## src/rtl/wallace_pipe_mult.sv

```systemverilog
// Pipelined signed/unsigned WIDTH x WIDTH multiplier. The operands are registered, then the
// partial products pass through a carry-save Wallace tree and a prefix (CLA) adder, spread over STAGES.
module wallace_pipe_mult #(
  parameter int WIDTH  = 8,
  parameter int STAGES = 3
) (
  input  logic                 clk,
  input  logic                 rst_n,
  input  logic                 in_valid,
  output logic                 in_ready,
  input  logic [WIDTH-1:0]     in_a,
  input  logic [WIDTH-1:0]     in_b,
  input  logic                 in_signed,
  output logic                 out_valid,
  input  logic                 out_ready,
  output logic [2*WIDTH-1:0]   out_p,
  output logic [2:0]           inflight
);
  localparam int PW   = 2*WIDTH;
  localparam int MAXR = WIDTH + 1;
  typedef logic [MAXR-1:0][PW-1:0] rows_t;

  function automatic int next_rows(input int n);
    return (n > 2) ? 2*(n/3) + n%3 : n;
  endfunction

  function automatic int num_layers(input int n0);
    int n, l;
    n = n0; l = 0;
    for (int i = 0; i < 64; i++)
      if (n > 2) begin n = next_rows(n); l++; end
    return l;
  endfunction

  localparam int NL = num_layers(MAXR);

  function automatic int cut(input int j);
    return j*NL/STAGES;
  endfunction

  // The top row of a signed multiplier is negated: ~row here, with the +1 carried in row WIDTH.
  function automatic rows_t pp_gen(input logic [WIDTH-1:0] a, input logic [WIDTH-1:0] b,
                                   input logic sg);
    rows_t r;
    logic [PW-1:0] ax;
    r  = '0;
    ax = {{WIDTH{sg & a[WIDTH-1]}}, a};
    for (int i = 0; i < WIDTH; i++)
      if (b[i]) r[i] = ax << i;
    if (sg & b[WIDTH-1]) begin
      r[WIDTH-1] = ~(ax << (WIDTH-1));
      r[WIDTH]   = PW'(1);
    end
    return r;
  endfunction

  function automatic rows_t csa_layer(input rows_t r, input int n);
    rows_t o;
    o = '0;
    for (int g = 0; g < MAXR/3; g++)
      if (g < n/3) begin
        o[2*g]   = r[3*g] ^ r[3*g+1] ^ r[3*g+2];
        o[2*g+1] = ((r[3*g] & r[3*g+1]) | (r[3*g] & r[3*g+2]) | (r[3*g+1] & r[3*g+2])) << 1;
      end
    for (int k = 0; k < 2; k++)
      if (k < n%3) o[2*(n/3)+k] = r[3*(n/3)+k];
    return o;
  endfunction

  function automatic rows_t reduce(input rows_t r, input int lo, input int hi);
    rows_t x;
    int n;
    x = r; n = MAXR;
    for (int l = 0; l < NL; l++) begin
      if (l >= lo && l < hi) x = csa_layer(x, n);
      n = next_rows(n);
    end
    return x;
  endfunction

  // Kogge-Stone prefix carries over the last two carry-save rows.
  function automatic logic [PW-1:0] cla_rows(input rows_t r);
    logic [PW-1:0] g, p, gg, pg;
    g = r[0] & r[1]; p = r[0] ^ r[1];
    gg = g; pg = p;
    for (int d = 1; d < PW; d = d*2)
      for (int i = PW-1; i >= d; i--) begin
        gg[i] = gg[i] | (pg[i] & gg[i-d]);
        pg[i] = pg[i] & pg[i-d];
      end
    return p ^ {gg[PW-2:0], 1'b0};
  endfunction

  logic              adv, acc, ret;
  logic [STAGES:1]   vld_pipe;
  logic [WIDTH-1:0]  a_q, b_q;
  logic              s_q;
  rows_t             seg_in  [STAGES];
  rows_t             seg_out [STAGES];

  assign out_valid = vld_pipe[STAGES];
  assign adv       = !out_valid || out_ready;
  assign in_ready  = adv && rst_n;
  assign acc       = in_valid && in_ready;
  assign ret       = out_valid && out_ready;

  always_ff @(posedge clk or negedge rst_n) begin
    if (!rst_n) begin
      vld_pipe <= '0;
    end else if (adv) begin
      vld_pipe[1] <= in_valid;
      for (int k = 2; k <= STAGES; k++) vld_pipe[k] <= vld_pipe[k-1];
    end
  end

  // Data registers only load on a valid entry, so out_p keeps its last value across bubbles.
  always_ff @(posedge clk or negedge rst_n) begin
    if (!rst_n) begin
      a_q <= '0; b_q <= '0; s_q <= 1'b0;
    end else if (acc) begin
      a_q <= in_a; b_q <= in_b; s_q <= in_signed;
    end
  end

  assign seg_in[0] = pp_gen(a_q, b_q, s_q);

  for (genvar j = 0; j < STAGES; j++) begin : g_seg
    assign seg_out[j] = reduce(seg_in[j], cut(j), cut(j+1));
  end

  for (genvar j = 1; j < STAGES; j++) begin : g_stg
    rows_t rows_q;
    always_ff @(posedge clk or negedge rst_n) begin
      if (!rst_n)                   rows_q <= '0;
      else if (adv && vld_pipe[j])  rows_q <= seg_out[j-1];
    end
    assign seg_in[j] = rows_q;
  end

  assign out_p = cla_rows(seg_out[STAGES-1]);

  always_ff @(posedge clk or negedge rst_n) begin
    if (!rst_n) inflight <= '0;
    else begin
      case ({acc, ret})
        2'b10:   inflight <= inflight + 3'd1;
        2'b01:   inflight <= inflight - 3'd1;
        default: inflight <= inflight;
      endcase
    end
  end
endmodule

```

## config.mk

```make
export PLATFORM = asap7
export DESIGN_NAME = wallace_pipe_mult
export DESIGN_NICKNAME = d
export VERILOG_FILES = /design/src/rtl/wallace_pipe_mult.sv
export SDC_FILE = /design/constraint.sdc
export NUM_CORES = 1
export LEC_CHECK = 0
export BUFFER_PORTS_ARGS = -buffer_cell BUFx2_ASAP7_75t_R
export CAP_MARGIN = 40
export CORE_UTILIZATION = 50
export CORNER = BC
export CTS_CLUSTER_SIZE = 12
export DETAILED_ROUTE_END_ITERATION = 8
export PLACE_DENSITY = 0.71
export REMOVE_ABC_BUFFERS = 1
export SYNTH_ARGS = -nofsm -noshare
export SYNTH_HDL_FRONTEND = slang
export SYNTH_SLANG_ARGS = --single-unit
export TNS_END_PERCENT = 100
```

## constraint.sdc

```tcl
# times in ps, capacitances in fF
create_clock -name clk -period 1220 [get_ports clk]
set_input_delay 366 -clock clk [delete_from_list [all_inputs] [get_ports clk]]
set_output_delay 366 -clock clk [all_outputs]
set_load 2 [all_outputs]
```

==> results by group, run 1 <==
Status
  – Outcome: finished clean

STA
  – Final Hold Viols: 0
  – Final Critical Period: 790.2 ps
  – Setup Total Neg Slack: 0 ps
  – Fmax: 1265 MHz
  – Setup-failing EPs final: 0
  – Tightest Pin Transition: 141.8 ps
  – Post-route setup slack: 429.8 ps
  – Period utilization: 64.77%
  – Clk_skew: 6.170 ps
  – Worst relative slew slack: 55.69%
  – RSZ-0062 raised after global routing: no
  – Max-slew violations: 0

Yosys
  – Dominant cell type by area after synthesis: DFFASRHQNx1
  – Main combinational cell family by area after synthesis: simple AND/OR/NAND/NOR gates
  – Post-synth top cells: DFFASRHQNx1, INVx1, NAND2x1
  – Most frequent cell after synthesis: DFFASRHQNx1
  – Synthesized area: 116.5 µm²
  – Syn Area/Cell: 0.1475 µm²
  – Simple-gate share of the synthesized area: 17.59%
  – Synthesized flop and latch total: 130
  – Distinct cells, synth: 37
  – Synth warn: 1
  – Sequential area share after synthesis: 42.29%
  – XOR/XNOR Fraction of Synth Area: 7.757%
  – Ys flop type: DFFASRHQNx1
  – Compound-Gate Fraction of Synth Area: 13.64%
  – Synth async-reset ratio: 100.0%
  – Adder-Cell Fraction of Synth Area: 11.20%
  – Ranking of synthesized cells by area: DFFASRHQNx1, FAx1, OA21x2
  – Syn Inst Count: 790
  – Post-synth top area share: 42.29%

CTS
  – Clk sinks: 130
  – Worst-skew pair later-pin latency: 64 ps
  – Hold_buf cts: 0
  – Clk slew on worst S/H paths: 11 ps
  – Root Buffer: BUFx4
  – TritonCTS clock tree: done
  – Post-CTS sizing: 0
  – Longest Clk Path Bufs: 2
  – CTS buffer count: 17
  – Htree depth: 4
  – Setup bufs post-CTS: 0

Detailed routing
  – Initial drt markers: 256
  – DR WL M3: 927 µm
  – WL M2: 757 µm
  – DRT antenna net count: 0
  – Final wirelength: 1881 µm
  – DRC viols: 0
  – Pre-antenna DRT Iters: 4
  – Routed via count: 6742
  – Avg WL per Cell: 1.775 µm
  – Vias per cell: 6.360
  – M4 Wirelength: 167 µm

Floorplanning
  – Die Span Y: 17.27 µm
  – Core area: 230.2 µm²
  – Die Width: 17.27 µm
  – Initial Utilization: 50.61%
  – Die area: 298.1 µm²
  – Cell Rows: 56
  – Io pins: 42

Place
  – Placed Instances: 1028
  – Post-placement cell area: 125.8 µm²
  – DP Worst Slack: 430.2 ps
  – DPL Wire Length: 1368 µm
  – Buffers on Ports: 41
  – Routability cong.: 0.5516

Critical path
  – Data required time of the critical path: 854 ps
  – Cell mode on critical path: BUFx2
  – CP bufs+invs: 2
  – CP Launch Type: input pin
  – Worst-path fanout max: 5
  – CP Class: in -> out
  – Critical Path Max Stage Delay: 24 ps
  – Setup crit end kind: output port
  – Critical path's top delay family: buffers and inverters
  – CP arrival: 424 ps
  – CP Cell Sequence: BUFx2, OA21x2, BUFx2
  – Critical path's slowest cell: OA21x2
  – R2r setup slk: 984 ps

Finish
  – Post-Layout Cell Count: 1060
  – Synthesis-to-finish area growth: 12.39%
  – Fin area: 131.0 µm²
  – Antenna diodes: 0
  – Layout cell share with drive strength beyond 1: 29.22%
  – Fin nets: 1009

Job
  – Max Cap Viol: 0

GRT
  – GR Overflow Total: 0
  – Gr usage total: 8.137%
  – First-pass GRT wire length: 3175 µm
  – Vias in the first global route: 6453
  – Pin count of the biggest net entering global routing: 73

Min path
  – Hold Path Class: reg -> reg
==> layer usage <==
layer  track usage, %  part of all wire [%]
M2              20.48                    40
M3              15.69                    49
M4              2.188                   8.9
M5              1.806                   1.5
M6                  0                     0
M7                  0                     0
==> kinds of logic (layout without fill, tap and decap cells) <==
family          Yosys count  after routing
compound gates          149            149
xor+xnor                 56             56
fa+ha+maj                70             70
buf+inv                 157            186
flops                   130            130
other cells               1            130
simple gates            227            227
==> registers in the layout, indices dropped and copies added, names as in the netlist <==
name,flops
a_q,8
g_stg.rows_q,107
vld_pipe,3
b_q,8
s_q,1
inflight,3
==> area by class of cell <==
type	count	area, µm²
Clock buffer	25	4.680
Clock inverter	7	0.5395
Fill cell	1209	99.28
Inverter	108	4.782
Multi-Input combinational cell	502	58.54
Sequential cell	130	49.28
Tap cell	112	3.266
Tie cell	130	5.686
Timing Repair Buffer	46	4.199
==> layout by cell type (no fill, tap or decap), drive strengths merged, types with 40 or more instances in the layout <==
cell / count
AND2: 43
AO21: 40
BUF: 71
DFFASRHQN: 130
FA: 53
INV: 115
NAND2: 61
NOR2: 60
OA21: 53
TIEHI: 130
==> stage by stage <==
step	util (%)	hold slack, ps
finish	56.88	38.28
global route	56.88	39.68
CTS	56.88	38.46
detailed placement	54.62	38.24
global placement	54.20	38.06
floorplan	-	36.88
==> worst register-to-register path, stage delays in order, from the launching register on <==
cell,delay [ps]
DFFASRHQNx1,56
NOR2x2,25
NOR2x2,54
BUFx16f,35
AND2x2,40
AO21x1,11
==> path summary, 6_finish.rpt <==
check,startpoint,end,cells after the start
worst max-delay path,out_ready,in_ready,3
worst min-delay path,g_stg[1].rows_q[94],g_stg[1].rows_q[94],1
worst max register to register,vld_pipe[3],g_stg[1].rows_q[41],5
worst min register to register,g_stg[1].rows_q[94],g_stg[1].rows_q[94],1
max in group asynchronous,rst_n,g_stg[2].rows_q[56],3
min in group asynchronous,rst_n,s_q,2
Power of run 1 is left out: the tool's default activity adds up to more than one toggle a clock period on the data nets, which glitch-free logic cannot reach.
==> run 2, diff against run 1 <==
- ABC_AREA: not set -> 1
- PLACE_DENSITY: 0.71 -> 0.74
- clock period: 1220 -> 715 ps (I/O delays scaled with it)
==> run 2 against run 1 <==
Compared with the run above:
- register-to-register slack got worse by 520 ps
- design area increased by 1.1%
- global-route usage increased by 0.40 points
- utilization increased by 0.40 points
- critical path type is now reg -> out
- largest cell class unchanged
==> results by group, run 2 <==
GRT
  – GR Overflow Total: 0 (unchanged)
  – Pin count of the biggest net entering global routing: 84 (+15%)
  – First-pass GRT wire length: 3343 µm (+5.3%)
  – Gr usage total: 8.537% (+0.40 points)
  – Vias in the first global route: 6588 (+2.1%)

CTS
  – Clk sinks: 130 (unchanged)
  – Post-CTS sizing: 0 (unchanged)
  – TritonCTS clock tree: done
  – Hold_buf cts: 0 (unchanged)
  – Worst-skew pair later-pin latency: 62 ps (about the same)
  – Clk slew on worst S/H paths: 12 ps (about the same)
  – Htree depth: 4 (unchanged)
  – Longest Clk Path Bufs: 2 (unchanged)
  – CTS buffer count: 17 (unchanged)
  – Setup bufs post-CTS: 0 (unchanged)
  – Root Buffer: BUFx4

Critical path
  – CP bufs+invs: 3 (+1)
  – Critical path's slowest cell: FAx1
  – Worst-path fanout max: 4 (-1)
  – Critical Path Max Stage Delay: 75 ps (+51 ps)
  – CP Class: reg -> out
  – Setup crit end kind: output port
  – CP arrival: 382 ps (-42 ps)
  – CP Launch Type: register
  – CP Cell Sequence: INVx1, FAx1, FAx1, XOR2x2, NOR2x1, INVx1, NOR2x1, AOI21x1, XOR2x2, BUFx2
  – Critical path's top delay family: adder cells
  – Data required time of the critical path: 500 ps (-354 ps)

STA
  – Period utilization: 83.44%
  – Worst relative slew slack: 46.29% (-9.4 points)
  – Final Hold Viols: 0 (unchanged)
  – Setup Total Neg Slack: 0 ps (unchanged)
  – Clk_skew: 4.377 ps (-1.793 ps)
  – Fmax: 1676 MHz
  – Min Hold Slack: 39.46 ps (+1.182 ps)
  – Setup-failing EPs final: 0 (unchanged)
  – Max-slew violations: 0 (unchanged)
  – Final Critical Period: 596.6 ps
  – RSZ-0062 raised after global routing: no
  – Tightest Pin Transition: 171.9 ps (+30.10 ps)

Finish
  – Biggest register: g_stg.rows_q
  – Biggest regs: g_stg.rows_q (107), a_q (8), b_q (8)
  – Antenna diodes: 0 (unchanged)
  – Commonest non-fill, non-tap cell in the layout: INVx1
  – Layout cell share with drive strength beyond 1: 17.12% (-12 points)
  – Synthesis-to-finish area growth: 12.76%
  – Max FFs per register: 107 (unchanged)
  – Most frequent cells in the layout: INVx1, DFFASRHQNx1, TIEHIx1, NOR2x1, AO21x1
  – Fin nets: 1060 (+5.1%)
  – Layout fillers: 1221 (+0.99%)

Floorplanning
  – Io pins: 42 (unchanged)
  – Core area: 231.1 µm² (+0.35%)
  – Die area: 300.1 µm² (+0.65%)
  – Die Span Y: 17.32 µm (+0.32%)
  – Cell Rows: 56 (unchanged)
  – Die Width: 17.32 µm (+0.32%)
  – Initial Utilization: 50.80% (+0.19 points)

Yosys
  – Sequential area share after synthesis: 41.98% (-0.30 points)
  – Post-synth top area share: 41.98% (-0.30 points)
  – Simple-gate share of the synthesized area: 15.95% (-1.6 points)
  – Dominant cell type by area after synthesis: DFFASRHQNx1
  – Ranking of synthesized cells by area: DFFASRHQNx1, FAx1, NOR2x1
  – Distinct cells, synth: 38 (+2.7%)
  – Ys flop type: DFFASRHQNx1
  – Synth async-reset ratio: 100.0% (unchanged)
  – Syn Inst Count: 835 (+5.7%)
  – Synthesized flop and latch total: 130 (unchanged)
  – XOR/XNOR Fraction of Synth Area: 5.117% (-2.6 points)
  – Compound-Gate Fraction of Synth Area: 18.79% (+5.2 points)
  – Post-synth top cells: INVx1, DFFASRHQNx1, NOR2x1
  – Adder-Cell Fraction of Synth Area: 9.775% (-1.4 points)
  – Synth warn: 1 (unchanged)
  – Main combinational cell family by area after synthesis: compound AO/OA/AOI/OAI gates
  – Syn Area/Cell: 0.1406 µm² (-4.7%)
  – Most frequent cell after synthesis: INVx1
  – Synthesized area: 117.4 µm² (+0.73%)

Detailed routing
  – DRT antenna net count: 0 (unchanged)
  – Vias per cell: 6.517 (+2.5%)
  – Routed via count: 7240 (+7.4%)
  – Final wirelength: 2002 µm (+6.4%)
  – Pre-antenna DRT Iters: 4 (unchanged)
  – WL M2: 764 µm (+0.92%)
  – DRC viols: 0 (unchanged)
  – M4 Wirelength: 197 µm (+18%)
  – Initial drt markers: 265 (+3.5%)
  – Avg WL per Cell: 1.802 µm (+1.5%)
  – DR WL M3: 1001 µm (+8.0%)

Place
  – Routability cong.: 0.5700 (+3.3%)
  – DPL Wire Length: 1536 µm (+12%)
  – Buffers on Ports: 41 (unchanged)

Job
  – Max Cap Viol: 0 (unchanged)

Status
  – Outcome: finished clean

Min path
  – Hold Path Class: reg -> reg

Power
  – Cell leakage power: 0.06497 µW
  – Peak VDD IR: 10.83 mV
  – Power per cell area: 15160 nW/µm²
run 2: cell count changes in the layout (fill, tap and decap cells not counted), moves of 12 or more:
| cell | before | now |
|---|---|---|
| AO21x1 | 40 | 116 |
| NOR2x1 | 58 | 117 |
| AND2x2 | 39 | 3 |
| INVx1 | 105 | 133 |
| OA21x2 | 53 | 29 |
| XNOR2x2 | 32 | 9 |
| OR2x2 | 24 | 3 |
| OAI21x1 | 21 | 37 |
| NAND2x1 | 61 | 47 |
| OR3x1 | 13 | 0 |
| MAJx2 | 17 | 5 |
run 2: kinds of logic after synthesis:
| group | count (synthesis) |
|---|---|
| other | 1 |
| xor gates and xnor gates | 37 |
| and+or+nand+nor | 205 |
| buffers and inverters | 185 |
| DFF | 130 |
| AOI/OAI and AO/OA | 219 |
| adders and majority gates | 58 |
run 2: final timing paths:
kind / startpoint / to / slack (ps) / depth (start not counted)
max: g_stg[2].rows_q[25] / out_p[12] / 118 / 10
min in group asynchronous: rst_n / inflight[2] / 163 / 2
min reg2reg: g_stg[1].rows_q[24] / g_stg[1].rows_q[24] / 39 / 1
max reg2reg: vld_pipe[3] / g_stg[2].rows_q[61] / 467 / 6
max in group asynchronous: rst_n / g_stg[1].rows_q[38] / 461 / 3
min: g_stg[1].rows_q[24] / g_stg[1].rows_q[24] / 39 / 1
run 2: final cells by class:
| cell class | instances | area, µm² | share of cell area, % |
|---|---|---|---|
| Multi-Input combinational cell | 519 | 58.26 | 44.02 |
| Tap cell | 112 | 3.266 | 2.468 |
| Tie cell | 130 | 5.686 | 4.296 |
| Timing Repair Buffer | 46 | 4.199 | 3.173 |
| Sequential cell | 130 | 49.28 | 37.23 |
| Clock buffer | 22 | 4.359 | 3.294 |
| Inverter | 142 | 6.459 | 4.880 |
| Clock inverter | 10 | 0.8456 | 0.6389 |
run 2: where the power goes:
group | leakage (µW) | total (µW) | switching, µW | internal (µW)
logic | 0.0461 | 1250 | 695 | 555
clock network | 0.00474 | 296 | 119 | 177
registers | 0.0141 | 461 | 89.9 | 371
total | 0.0650 | 2010 | 903 | 1100
run 2: layer usage:
layer  part of all wire [%]  global-route usage (%)  vias to the layer above
M7                        0                       0                        -
M6                        0                       0                        0
M5                      1.9                   2.322                        0
M4                      9.8                   1.998                       33
M3                       50                   16.41                      399
M2                       38                   21.48                     4142
M1                        -                       -                     2666
run 2: stage by stage:
| step | power (µW) | util, % | setup WS, ps | std cells | area, µm² |
|---|---|---|---|---|---|
| 2_1_floorplan | 1518 | - | 212.5 | 921 | 119.7 |
| 3_3_place_gp | 1707 | 54.61 | 187.6 | 1076 | 126.2 |
| 3_5_place_dp | 1726 | 55.03 | 181.2 | 1079 | 127.2 |
| 4_1_cts | 2021 | 57.28 | 115.7 | 1111 | 132.4 |
| 5_1_grt | 2090 | 57.28 | 97.26 | 1111 | 132.4 |
| 6_report | 2006 | 57.28 | 118.4 | 1111 | 132.4 |
Power figures use the tool's default switching activity.
==> run 3, diff against run 2 <==
- PLACE_DENSITY: 0.74 -> 0.71
- clock period: 715 -> 570 ps (I/O delays scaled with it)
==> run 3 against run 2 <==
Compared with the run above:
- cell count about the same
- combinational power is 26% higher
- clock skew is 0.27 ps higher
- clock power increased by 32%
- total power is 27% higher
- die area stayed put
- count of clock-buffer cells in the layout is 1 higher
- utilization rose by 0.16 points
- routed wire length down 0.50%
- first-iteration DRC count fell by 15%
- non-clock buffer count is 1 higher
- setup slack worse by 96 ps
==> results by group, run 3 (synthesis results as in run 2) <==
CTS
  – Setup bufs post-CTS: 0 (unchanged)
  – TritonCTS clock tree: done
  – Htree depth: 4 (unchanged)
  – Worst-skew pair later-pin latency: 62 ps (about the same)
  – Hold_buf cts: 0 (unchanged)
  – Clk sinks: 130 (unchanged)
  – Longest Clk Path Bufs: 2 (unchanged)
  – Clk slew on worst S/H paths: 11 ps (about the same)
  – Post-CTS sizing: 0 (unchanged)
  – Root Buffer: BUFx4
  – CTS buffer count: 17 (unchanged)

STA
  – Clk_skew: 4.649 ps (+0.2725 ps)
  – Period utilization: 96.08%
  – Final Hold Viols: 0 (unchanged)
  – Fmax: 1826 MHz
  – RSZ-0062 raised after global routing: no
  – Setup Total Neg Slack: 0 ps (unchanged)
  – Setup-failing EPs final: 0 (unchanged)
  – Max-slew violations: 0 (unchanged)
  – Final Critical Period: 547.6 ps
  – Worst relative slew slack: 32.21% (-14 points)
  – Tightest Pin Transition: 216.9 ps (+45.05 ps)
  – Min Hold Slack: 39.47 ps (+0.008700 ps)

Critical path
  – Critical path's top delay family: adder cells
  – Setup crit end kind: output port
  – CP Launch Type: register
  – Worst-path fanout max: 5 (+1)
  – CP arrival: 377 ps (-5 ps)
  – CP bufs+invs: 4 (+1)
  – CP Class: reg -> out
  – Data required time of the critical path: 399 ps (-101 ps)
  – CP Cell Sequence: INVx1, FAx1, INVx1, FAx1, AOI21x1, INVx1, AOI21x1, AO21x1, AOI21x1, XOR2x2, BUFx2
  – Critical path's slowest cell: FAx1
  – Critical Path Max Stage Delay: 87 ps (+13 ps)

Floorplanning
  – Die Width: 17.32 µm (unchanged)
  – Io pins: 42 (unchanged)
  – Die area: 300.1 µm² (unchanged)
  – Cell Rows: 56 (unchanged)
  – Initial Utilization: 50.80% (unchanged)
  – Die Span Y: 17.32 µm (unchanged)
  – Core area: 231.1 µm² (unchanged)

GRT
  – GR Overflow Total: 0 (unchanged)
  – Vias in the first global route: 6713 (+1.9%)
  – Gr usage total: 8.486% (-0.051 points)
  – First-pass GRT wire length: 3322 µm (-0.63%)
  – Pin count of the biggest net entering global routing: 101 (+20%)

Detailed routing
  – Avg WL per Cell: 1.791 µm (-0.59%)
  – Initial drt markers: 225 (-15%)
  – M4 Wirelength: 148 µm (-25%)
  – DRT antenna net count: 0 (unchanged)
  – WL M2: 811 µm (+6.2%)
  – Final wirelength: 1992 µm (-0.50%)
  – DR WL M3: 996 µm (-0.50%)
  – DRC viols: 0 (unchanged)
  – Pre-antenna DRT Iters: 3 (-1)
  – Routed via count: 7171 (-0.95%)
  – Vias per cell: 6.449 (-1.0%)

Power
  – Power per cell area: 19150 nW/µm² (+26%)
  – Peak VDD IR: 10.60 mV (-2.1%)
  – Cell leakage power: 0.06536 µW (+0.61%)

Finish
  – Biggest regs: g_stg.rows_q (107), a_q (8), b_q (8)
  – Fin nets: 1061 (+0.094%)
  – Layout fillers: 1253 (+2.6%)
  – Layout cell share with drive strength beyond 1: 17.20% (+0.083 points)
  – Max FFs per register: 107 (unchanged)
  – Post-Layout Cell Count: 1112 (+0.090%)
  – Fin area: 132.7 µm² (+0.28%)
  – Antenna diodes: 0 (unchanged)
  – Commonest non-fill, non-tap cell in the layout: INVx1
  – Synthesis-to-finish area growth: 13.07%
  – Most frequent cells in the layout: INVx1, DFFASRHQNx1, TIEHIx1, NOR2x1, AO21x1
  – Biggest register: g_stg.rows_q
  – Final core occ: 57.44% (+0.16 points)

Status
  – Outcome: finished clean

Place
  – DPL Wire Length: 1520 µm (-1.1%)
  – Buffers on Ports: 41 (unchanged)
  – Post-placement cell area: 127.2 µm² (about the same)
  – Placed Instances: 1080 (+0.093%)
  – Routability cong.: 0.5612 (-1.5%)

Min path
  – Hold Path Class: reg -> reg

Job
  – Max Cap Viol: 0 (unchanged)
[run 3: cell count changes in the layout (fill, tap and decap cells not counted), sizes merged]
| cell | change |
|---|---|
| INV | -1 |
| BUF | +2 |
[run 3: path summary, 6_finish.rpt]
| kind | slack [ps] | end | start | cells after the start |
|---|---|---|---|---|
| max in group asynchronous | 351 | g_stg[1].rows_q[89] | rst_n | 3 |
| worst max-delay path | 22 | out_p[12] | g_stg[2].rows_q[22] | 11 |
| worst max register to register | 332 | g_stg[2].rows_q[61] | vld_pipe[3] | 6 |
| worst min-delay path | 39 | g_stg[2].rows_q[54] | g_stg[2].rows_q[54] | 1 |
| worst min register to register | 39 | g_stg[2].rows_q[54] | g_stg[2].rows_q[54] | 1 |
| min in group asynchronous | 117 | inflight[2] | rst_n | 2 |
[run 3: power by group]
part	total [µW]	switching, µW	internal [µW]
registers	579	114	465
logic	1570	874	698
clock network	390	149	241
[run 3: stage by stage]
stage | setup WS (ps) | total power (µW)
finish | 22.36 | 2542
global route | 3.810 | 2644
CTS | 16.26 | 2557
detailed placement | 83.02 | 2168
global placement | 85.76 | 2145
floorplan | 111.0 | 1904
[run 3: cell type report]
class / count / area [µm²] / share of cell area, %
tie cells: 130 / 5.686 / 4.284
clock inverters: 9 / 0.7727 / 0.5822
repair buffers: 47 / 4.287 / 3.230
flip-flops and latches: 130 / 49.28 / 37.13
well taps: 112 / 3.266 / 2.461
clock buffers: 23 / 4.709 / 3.548
multi-input cells: 519 / 58.26 / 43.90
inverters: 142 / 6.459 / 4.867
[run 3: layer usage]
layer	track usage, %	up-vias	part of all wire [%]
M7	0	-	0
M1	-	2666	-
M5	2.081	0	1.8
M2	21.38	4148	41
M6	0	0	0
M4	1.648	30	7.4
M3	16.72	327	50
[run 3: worst register-to-register path, stage delays in order (launching register included)]
cell and delay (ps):
DFFASRHQNx1 51, NOR2x2 27, NOR2x2 32, INVx3 34
BUFx16f 29, NOR2x1 35, AO21x1 14
